**src/rtl/gate_pkg.sv**
```systemverilog
`default_nettype none
// ============================================================================
// Module   : gate_pkg
// Brief    : Op encoding and per-bit evaluation shared by the gate blocks.
// Revision : 1.0
// ============================================================================
package gate_pkg;

    localparam int unsigned c_GATE_OP_W = 3;

    typedef enum logic [c_GATE_OP_W-1:0] {
        c_OP_AND   = 3'd0,
        c_OP_OR    = 3'd1,
        c_OP_NAND  = 3'd2,
        c_OP_NOR   = 3'd3,
        c_OP_XOR   = 3'd4,
        c_OP_XNOR  = 3'd5,
        c_OP_NOT_A = 3'd6,
        c_OP_BUF_A = 3'd7
    } gate_op_e;

    // Single-bit evaluation; wider blocks replicate it per bit, so it fits any width.
    function automatic logic gate_eval_bit(input logic a, input logic b, input gate_op_e op);
        logic r;
        r = 1'b0;
        case (op)
            c_OP_AND:   r = a & b;
            c_OP_OR:    r = a | b;
            c_OP_NAND:  r = ~(a & b);
            c_OP_NOR:   r = ~(a | b);
            c_OP_XOR:   r = a ^ b;
            c_OP_XNOR:  r = ~(a ^ b);
            c_OP_NOT_A: r = ~a;
            c_OP_BUF_A: r = a;
            default:    r = 1'b0;
        endcase
        return r;
    endfunction

endpackage
`default_nettype wire

```
**src/rtl/gate_alu.sv**
```systemverilog
`default_nettype none
// ============================================================================
// Module   : gate_alu
// Brief    : Combinational WIDTH-bit bitwise gate function selected by op.
// Revision : 1.0
// ============================================================================
module gate_alu
    import gate_pkg::*;
#(
    parameter int WIDTH = 8
) (
    input  logic [WIDTH-1:0] a,
    input  logic [WIDTH-1:0] b,
    input  gate_op_e         op,
    output logic [WIDTH-1:0] y
);

    for (genvar g = 0; g < WIDTH; g++) begin : g_bit
        assign y[g] = gate_eval_bit(a[g], b[g], op);
    end

endmodule
`default_nettype wire

```
**src/rtl/gate_array_pipe.sv**
```systemverilog
`default_nettype none
// ============================================================================
// Module   : gate_array_pipe
// Brief    : Pipelined bitwise gate array with valid/ready and txn counter.
// Revision : 1.0
// ============================================================================
module gate_array_pipe
    import gate_pkg::*;
#(
    parameter int WIDTH = 8,
    parameter int PIPE  = 2,
    parameter int CNT_W = 16
) (
    input  logic             clk,
    input  logic             rst_n,
    input  logic             in_valid,
    output logic             in_ready,
    input  logic [WIDTH-1:0] a,
    input  logic [WIDTH-1:0] b,
    input  logic [2:0]       op,
    output logic             out_valid,
    input  logic             out_ready,
    output logic [WIDTH-1:0] y,
    output logic [CNT_W-1:0] txn_count
);

    logic [WIDTH-1:0] w_alu_y;
    logic             w_advance;
    logic [WIDTH-1:0] r_data  [PIPE];
    logic             r_valid [PIPE];
    logic [CNT_W-1:0] r_txn_count;

    gate_alu #(
        .WIDTH (WIDTH)
    ) u_alu (
        .a  (a),
        .b  (b),
        .op (gate_op_e'(op)),
        .y  (w_alu_y)
    );

    // Global stall: the whole chain moves together whenever the output slot can move.
    assign w_advance = !r_valid[PIPE-1] || out_ready;

    for (genvar g = 0; g < PIPE; g++) begin : g_stage
        if (g == 0) begin : g_first
            always_ff @(posedge clk or negedge rst_n) begin
                if (!rst_n) begin
                    r_data[g]  <= '0;
                    r_valid[g] <= 1'b0;
                end else if (w_advance) begin
                    r_data[g]  <= w_alu_y;
                    r_valid[g] <= in_valid;
                end
            end
        end else begin : g_rest
            always_ff @(posedge clk or negedge rst_n) begin
                if (!rst_n) begin
                    r_data[g]  <= '0;
                    r_valid[g] <= 1'b0;
                end else if (w_advance) begin
                    r_data[g]  <= r_data[g-1];
                    r_valid[g] <= r_valid[g-1];
                end
            end
        end
    end

    always_ff @(posedge clk or negedge rst_n) begin
        if (!rst_n) begin
            r_txn_count <= '0;
        end else if (in_valid && w_advance) begin
            r_txn_count <= r_txn_count + CNT_W'(1);
        end
    end

    assign in_ready  = w_advance;
    assign out_valid = r_valid[PIPE-1];
    assign y         = r_data[PIPE-1];
    assign txn_count = r_txn_count;

endmodule
`default_nettype wire
```
**config.mk**
```make
export PLATFORM = ihp-sg13g2
export DESIGN_NAME = gate_array_pipe
export DESIGN_NICKNAME = d
export VERILOG_FILES = /design/src/rtl/gate_pkg.sv /design/src/rtl/gate_alu.sv /design/src/rtl/gate_array_pipe.sv
export SDC_FILE = /design/constraint.sdc
export NUM_CORES = 1
export LEC_CHECK = 0
export BUFFER_PORTS_ARGS = -buffer_cell sg13g2_buf_2
export CORE_ASPECT_RATIO = 0.7
export CORE_MARGIN = 20
export CORE_UTILIZATION = 59
export CTS_CLUSTER_DIAMETER = 200
export DETAILED_ROUTE_END_ITERATION = 8
export PLACE_DENSITY = 0.87
export SYNTH_ARGS = -nofsm -noshare
export SYNTH_HDL_FRONTEND = slang
export SYNTH_HIERARCHICAL = 1
export SYNTH_SLANG_ARGS = --single-unit
```
**constraint.sdc**
```tcl
create_clock -name clk -period 3.09 [get_ports clk]
set_input_delay 0.7725 -clock clk [delete_from_list [all_inputs] [get_ports clk]]
set_output_delay 0.7725 -clock clk [all_outputs]
set_load 0.01 [all_outputs]
```
==> flow_summary.json, run 1 <==
{
  "power_leakage_nw": 120,
  "status": "completed",
  "synthSimpleGateAreaFrac_pct": 22.1,
  "path_class": "in2out",
  "cap_viol_max_count": 0,
  "reg2reg_depth": 5,
  "path_clk_slew_ps": 40,
  "dieWidth_um": 134,
  "fmax_mhz": 548,
  "dp_hpwl_um": 5350,
  "viasPerCell": 5.93,
  "min_from": "txn_count[15]",
  "post-route-period-util_pct": 59.0,
  "netlist_instances": 214,
  "overflow": 0,
  "yosysUniqueCellTypes": 29,
  "antenna_found_initial": 0,
  "maxSlewHeadroom_pct": 89.5,
  "htreeDepth": 3,
  "clockBufferDepth": 2,
  "postCtsSetupRepairBufs": 0,
  "synth.mux.area_fraction_pct": 8.02,
  "antenna_cells": 0,
  "antenna_left": 0,
  "required_ps": 2320,
  "whs_path_depth": 1,
  "setup_viol": 0,
  "fill_cells": 253,
  "cts-buffers-inserted": 9,
  "io_pins": 49,
  "syn-num-nets": 237,
  "post_cts_resized": 0,
  "routed_wl_um": 6740,
  "num_vias": 1630,
  "firstDrtPassIters": 4,
  "cellPowerDensity_nw_per_um2": 282,
  "fin_crit_ps": 1820,
  "final_cells": 275,
  "cts_hold_buf": 0,
  "layout.nets": 294,
  "die-area_um2": 14100,
  "wire_per_inst_um": 24.5,
  "crit_arrival_ps": 1050,
  "slew_viol_final": 0,
  "mostFrequentLayoutCell": "buf_2",
  "worstReg2RegEnd": "txn_count[11]",
  "taps": 0,
  "clock_sinks": 34,
  "place_inst": 260,
  "drcViolationCount": 0,
  "synth_flop_cell": "dfrbpq_1",
  "netlist_area_um2": 3620,
  "initial_utilization_pct": 64.2,
  "reg2reg_slack_ps": 1720,
  "worst_pin_slew_ps": 264,
  "cp_max_fo": 4,
  "holdCritPathClass": "reg2reg",
  "fin_worst_skew_ps": 2.78,
  "critical_path.startpoint_type": "primary input",
  "core_um2": 5630,
  "ctsRootBufferMaster": "buf_4",
  "grt_pass1_vias": 1652,
  "cts_tree": "built",
  "grt_pass1_wl_um": 10700,
  "finalSetupTns_ps": 0,
  "rows": 16,
  "end_kind": "output port",
  "r2r_start": "txn_count[1]",
  "port_buffers": 48,
  "seq_area_frac_synth_pct": 46.0,
  "die_h_um": 106,
  "synth_comb_area_leader": "simple AND/OR/NAND/NOR gates",
  "final_cell_mix": "48 x buf_2, 34 x dfrbpq_1, 23 x o21ai_1",
  "drive_above_1_share_pct": 24.4,
  "grt_max_degree": 9,
  "synth_warnings": 4,
  "syn_to_final_growth_pct": 14.4,
  "finalHoldViolCount": 0,
  "ir_drop_uv": 1720,
  "min_to": "txn_count[15]",
  "drv_fanout": 0,
  "globalRouteTotalUtil_pct": 6.91,
  "drtIter0Drc": 72,
  "clock_latency_ps": 210,
  "synth_compound_area_share_pct": 11.4,
  "rsz0062_at_grt": "no",
  "avgSynthCellArea_um2": 16.9,
  "synth-xor-area-share_pct": 6.42,
  "gp_congestion": 0.503,
  "synth_seq_cells": 34
}
==> flip-flops by register name (all words and copies together), names as in the netlist <==
name,count
txn_count,16
r_data,8
y,8
out_valid,1
r_valid,1
==> worst max path at each step <==
| stage | from | to | cells after the start |
|---|---|---|---|
| floorplan | out_ready | in_ready | 2 |
| global placement | out_ready | txn_count[15] | 7 |
| detailed placement | out_ready | txn_count[11] | 7 |
| CTS | out_ready | in_ready | 3 |
| global route | out_ready | txn_count[11] | 7 |
| finish | out_ready | in_ready | 3 |
==> cell families (layout without fill, tap and decap cells) <==
logic type                after synthesis  in the layout
AOI/OAI and AO/OA                      42             42
DFF                                    34             34
xor gates and xnor gates               16             16
buffers and inverters                  23             84
muxes                                  16             16
and+or+nand+nor                        83             83
==> synthesized netlist by cell type (all sizes together), types with 4 or more instances <==
cell	number	area share, %
a21oi	9	2.4
a22oi	7	2.1
buf	16	4.9
dfrbpq	34	46
inv	7	1.1
mux2	16	8.0
nand2	18	3.8
nand2b	9	2.4
nand3	7	1.8
nand4	9	2.7
nor2	5	1.1
nor2b	4	1.2
nor3	11	2.8
o21ai	23	5.8
or2	12	3.0
xnor2	9	3.6
xor2	7	2.8
==> worst max-delay path, stage by stage <==
cell,delay (ps)
buf_2,60
nand2b_2,120
buf_2,100
==> layer usage <==
metal	wire (um)	track usage [%]	vias to the layer above
Metal5	0	0	-
Metal4	127	0	0
Metal3	2920	10.4	30
Metal2	3690	18.4	712
Metal1	-	-	888
==> power by group <==
| group | switching (W) | internal [W] |
|---|---|---|
| registers | 0.0000413 | 0.000703 |
| logic | 0.0000982 | 0.000110 |
| clock network | 0.000101 | 0.000112 |
==> layout make-up <==
| class | count | area [um^2] | area share [%] |
|---|---|---|---|
| repair buffers | 62 | 537 | 13.0 |
| multi-input cells | 157 | 1740 | 41.9 |
| clock inverters | 6 | 32.7 | 0.789 |
| clock buffers | 9 | 131 | 3.16 |
| flip-flops and latches | 34 | 1670 | 40.2 |
| inverters | 7 | 38.1 | 0.920 |
==> metrics by stage <==
stage	hold WS, ps	cell area [um^2]	total power (W)	setup WS, ps	util, %
after floorplan	263	3620	0.000871	1260	-
after global placement	266	3980	0.000953	1230	70.6
after detailed placement	267	3980	0.000962	1070	70.6
after CTS	278	4140	0.00118	1260	73.5
after global routing	282	4140	0.00122	1200	73.5
final	275	4140	0.00117	1270	73.5
(Power assumes the default switching activity.)
==> run 2: changes to the inputs <==
Settings changed: CORE_UTILIZATION 59 to 55, PLACE_DENSITY 0.87 to 0.82.
Clock period 3.09 ns to 1.7 ns, I/O delays scaled along.
==> run 2 against run 1 <==
Net effect:
- combinational power is 79% higher
- non-clock buffer count is 1 higher
- via count is 1.3% higher
- first-iteration DRC count is 53% lower
- critical path depth is 1 higher
- total power is 81% higher
- critical path type unchanged
==> flow_summary.json, run 2 (synthesis gave the netlist of run 1 again) <==
{
  "max_stage_delay_ps": 140,
  "postCtsSetupRepairBufs": 0,
  "critical_path.top_delay_family": "buffers and inverters",
  "taps": 0,
  "firstDrtPassIters": 4,
  "pre_cts_ws_ps": 342,
  "use_metal3_pct": 9.47,
  "worstReg2RegEnd": "txn_count[8]",
  "reg2reg_depth": 6,
  "mostFrequentLayoutCell": "buf_2",
  "drv_fanout": 0,
  "startpoint": "out_ready",
  "gr-usage-metal4_pct": 0,
  "dieWidth_um": 137,
  "syn_to_final_growth_pct": 14.8,
  "r2r_start": "txn_count[1]",
  "cts_tree": "built",
  "setup_slack_ps": 411,
  "clock_sinks": 34,
  "clockBufferDepth": 2,
  "gp_congestion": 0.508,
  "die-area_um2": 14800,
  "ir_drop_uv": 5820,
  "globalRouteTotalUtil_pct": 6.18,
  "overflow": 0,
  "drive_above_1_share_pct": 24.6,
  "post-route-period-util_pct": 75.8,
  "dp_hpwl_um": 4960,
  "maxSlewHeadroom_pct": 91.3,
  "ctsRootBufferMaster": "buf_4",
  "hold_slack_ps": 275,
  "holdCritPathClass": "reg2reg",
  "grt.busiest_layer": "Metal2",
  "setup_viol": 0,
  "reg2reg_slack_ps": 530,
  "cts-buffers-inserted": 9,
  "largest_register_ffs": 16,
  "whs_path_depth": 1,
  "grt_max_degree": 9,
  "grt_pass1_wl_um": 10400,
  "grt_pass1_vias": 1751,
  "die_h_um": 108,
  "fin_crit_ps": 1290,
  "power_leakage_nw": 152,
  "min_to": "txn_count[15]",
  "fill_cells": 304,
  "slew_viol_final": 0,
  "cellPowerDensity_nw_per_um2": 508,
  "cap_viol_max_count": 0,
  "end_kind": "output port",
  "rsz0062_at_grt": "no",
  "initial_utilization_pct": 58.4,
  "rows": 17,
  "worstPathCellList": "buf_2 > nand2b_2 > buf_1 > buf_2",
  "final_cells": 276,
  "fin_total_pwr_w": 0.00211,
  "grt_use_metal2_pct": 16.4,
  "clock_latency_ps": 210,
  "antenna_found_initial": 0,
  "path_common_cell": "buf_2",
  "viasPerCell": 5.99,
  "crit_buf_inv": 3,
  "cts_hold_buf": 0,
  "min_from": "txn_count[15]",
  "antenna_cells": 0,
  "post_cts_resized": 0,
  "core_um2": 6200,
  "layout.nets": 295,
  "place_inst": 261,
  "path_clk_slew_ps": 40,
  "finalHoldViolCount": 0,
  "worst_pin_slew_ps": 219,
  "antenna_left": 0,
  "io_pins": 49,
  "crit_arrival_ps": 860,
  "cp_max_fo": 6,
  "finalSetupTns_ps": 0,
  "status": "completed",
  "critical_path.startpoint_type": "primary input",
  "crit_path_top_delay_cell": "nand2b_2",
  "final_cell_mix": "48 x buf_2, 34 x dfrbpq_1, 23 x o21ai_1",
  "drtIter0Drc": 34,
  "num_vias": 1652,
  "required_ps": 1270,
  "fin_worst_skew_ps": 4.00,
  "routed_wl_um": 6230,
  "drcViolationCount": 0,
  "fmax_mhz": 776,
  "port_buffers": 48,
  "path_class": "in2out",
  "htreeDepth": 3,
  "wire_per_inst_um": 22.6
}
run 2: changes by cell type in the layout (fill, tap and decap cells not counted), sizes merged:
cell / delta
buf: +1
run 2: final cells by class:
class / count / area (um^2) / share of cell area, %
clock inverter: 6 / 32.7 / 0.786
inverter: 7 / 38.1 / 0.917
multi-input combinational: 157 / 1740 / 41.8
clock buffer: 9 / 131 / 3.14
sequential: 34 / 1670 / 40.1
timing repair buffer: 63 / 552 / 13.3
run 2: worst max path at each step:
stage | to | depth (start not counted)
finish | in_ready | 4
global route | in_ready | 4
CTS | in_ready | 4
detailed placement | txn_count[8] | 7
global placement | r_data[9] | 6
floorplan | r_data[12] | 7
run 2: routing by layer:
metal	part of all wire, %	routed length (um)
Metal5	0	0
Metal4	1.2	74
Metal3	43	2670
Metal2	56	3480
run 2: report_power, final:
part	switching [W]	internal, W
Clock	0.000185	0.000204
Sequential	0.0000726	0.00128
Combinational	0.000171	0.000200
run 2: through the flow:
step / utilization (%) / cell area, um^2
floorplan: - / 3620
global placement: 64.4 / 3990
detailed placement: 64.4 / 3990
CTS: 67.0 / 4150
global route: 67.0 / 4150
finish: 67.0 / 4150
==> run 3: changes to the inputs <==
Settings changed: ABC_AREA set to 1, CORE_UTILIZATION 55 to 56.
Clock period 1.7 ns to 1.2 ns, I/O delays scaled along.
==> run 3 against run 2 <==
Net effect:
- clock skew is 3.5 ps higher
- total power is 48% higher
- sequential share of layout area down 4.6 points
- global-route usage increased by 0.75 points
- first-iteration DRC count rose to 2.9 times the previous value
- largest power group unchanged
- cell count increased by 38%
- sequential power grew 41%
- critical path type is now reg2reg
- critical endpoint is now txn_count[15]
- count of clock-buffer cells in the layout up 1
==> flow_summary.json, run 3 <==
{
  "status": "completed",
  "overflow": 0,
  "synth_seq_cells": 34,
  "worst_pin_slew_ps": 208,
  "viasPerCell": 5.11,
  "holdCritPathClass": "reg2reg",
  "post-route-period-util_pct": 99.7,
  "crit_path_top_delay_cell": "dfrbpq_2",
  "swShare_pct": 22.4,
  "metal2_length_um": 4010,
  "setup_viol": 0,
  "syn_to_final_growth_pct": 19.2,
  "pwr-share-clk_pct": 18.3,
  "required_ps": 1290,
  "num_vias": 1953,
  "dr.max_layer_used": "Metal4",
  "maxSlewHeadroom_pct": 91.7,
  "wire_per_inst_um": 19.1,
  "yosysMostFrequentCell": "nand2_1",
  "power_leakage_nw": 136,
  "synth_flop_cell": "dfrbpq_1",
  "drcViolationCount": 0,
  "cts_tree": "built",
  "synthTopCellsByCount": "87 x nand2_1, 43 x nor2_1, 34 x dfrbpq_1",
  "place_inst": 362,
  "rows": 17,
  "p_seq_share_pct": 61.3,
  "die-area_um2": 15500,
  "antenna_left": 0,
  "ctsRootBufferMaster": "buf_4",
  "power.internal_w": 0.00242,
  "avgSynthCellArea_um2": 13.3,
  "synth_warnings": 4,
  "yosys.area.top_type": "dfrbpq_1",
  "final_cells": 382,
  "netlist_instances": 298,
  "synth.area.top_cells": "dfrbpq_1 42%, nand2_1 16%, nor2_1 7.9%",
  "port_buffers": 48,
  "netlist_area_um2": 3950,
  "power_frac_comb_pct": 20.5,
  "end_kind": "register",
  "gp_congestion": 0.494,
  "fin_total_pwr_w": 0.00312,
  "taps": 0,
  "max_stage_delay_ps": 210,
  "cp_max_fo": 4,
  "path_clk_slew_ps": 40,
  "route.metal4.wl_um": 149,
  "antenna_cells": 0,
  "slew_viol_final": 0,
  "fmax_mhz": 835,
  "power_switching_w": 0.000700,
  "seq_area_frac_synth_pct": 42.1,
  "yosysUniqueCellTypes": 21,
  "cellPowerDensity_nw_per_um2": 663,
  "grt_max_degree": 9,
  "syn-num-nets": 321,
  "clockBufferDepth": 2,
  "ir_drop_uv": 6510,
  "hold_slack_ps": 293,
  "firstDrtPassIters": 4,
  "path_class": "reg2reg",
  "fin_worst_skew_ps": 7.49,
  "drtIter0Drc": 99,
  "htreeDepth": 3,
  "mostFrequentLayoutCell": "nand2_1",
  "clock_latency_ps": 220,
  "antenna_found_initial": 0,
  "cts_hold_buf": 0,
  "dieWidth_um": 140,
  "core_um2": 6420,
  "cap_viol_max_count": 0,
  "fin_crit_ps": 1200,
  "globalRouteTotalUtil_pct": 6.92,
  "setup_slack_ps": 3.02,
  "fill_cells": 301,
  "synth_top_cell_area_share_pct": 42.1,
  "largest_register_ffs": 16,
  "grt_pass1_vias": 2067,
  "drv_fanout": 0,
  "pre_cts_ws_ps": 13.5,
  "grt_pass1_wl_um": 12300,
  "critical_path.startpoint_type": "register",
  "worstPathCellList": "nand2_2 > nor2_2 > nand4_1 > nor3_2 > nand4_1 > buf_2 > nor3_2 > xnor2_1",
  "rsz0062_at_grt": "yes",
  "layout.nets": 400,
  "clock_sinks": 34,
  "cts-buffers-inserted": 9,
  "io_pins": 49,
  "crit_arrival_ps": 1290,
  "dp_hpwl_um": 5840,
  "finalSetupTns_ps": 0,
  "die_h_um": 110,
  "wl_metal3_um": 3130,
  "finalHoldViolCount": 0,
  "initial_utilization_pct": 61.6,
  "drive_above_1_share_pct": 22.5,
  "final_cell_mix": "85 x nand2_1, 51 x buf_2, 43 x nor2_1",
  "routed_wl_um": 7290
}
==> run 3: cell families (layout without fill, tap and decap cells) <==
logic type	after synthesis	in the layout	share of synthesized area, %
flip-flops	34	34	42.1
buffers and inverters	38	122	6.93
AND/OR/NAND/NOR	181	181	37.0
multiplexers	2	2	0.918
AO/OA/AOI/OAI	20	20	4.59
XOR/XNOR	23	23	8.44
==> run 3: worst paths after layout <==
check / start / endpoint / slack, ps / cells after the start
max: txn_count[3] / txn_count[15] / 3 / 8
min: r_valid[1] / out_valid / 290 / 2
max reg2reg: txn_count[3] / txn_count[15] / 3 / 8
min reg2reg: r_valid[1] / out_valid / 290 / 2
max in group asynchronous: rst_n / r_data[13] / 620 / 2
min in group asynchronous: rst_n / txn_count[4] / 300 / 1
==> run 3: final cells by class <==
class                   instances  area (um^2)  area share (%)
clock inverters                 6         32.7           0.693
multi-input cells             226         2020            43.0
repair buffers                 80          697            14.8
inverters                      26          149            3.16
clock buffers                  10          138            2.93
flip-flops and latches         34         1670            35.5
==> run 3: what timing repair did <==
action,CTS,global route
setup buffers,0,4
setup endpoints to repair,0,5
gates resized for setup,0,2
hold endpoints to repair,0,0
==> run 3: per-layer routing <==
layer | up-vias | GRT usage, %
Metal1 | 1109 | -
Metal2 | 821 | 17.2
Metal3 | 23 | 11.0
Metal4 | 0 | 0.240
Metal5 | - | 0
==> run 3: critical path: cells and delay by family, from the launching register on <==
kind | cells | cell delay (ps)
simple gates | 6 | 640
flops | 1 | 210
buf+inv | 1 | 120
xor+xnor | 1 | 100
==> run 3: per-stage QoR <==
step                      cell area [um^2]  utilization (%)
after global placement                4510             70.2
final                                 4710             73.5
after global routing                  4710             73.5
after floorplan                       3960                -
after detailed placement              4510             70.2
after CTS                             4680             72.9
==> run 3: power groups by stage <==
stage,logic (W),registers (W),clock network [W]
after global routing,0.000719,0.00193,0.000628
after detailed placement,0.000622,0.00193,0
after global placement,0.000602,0.00192,0
after floorplan,0.000328,0.00194,0
after CTS,0.000626,0.00192,0.000587
final,0.000640,0.00191,0.000570
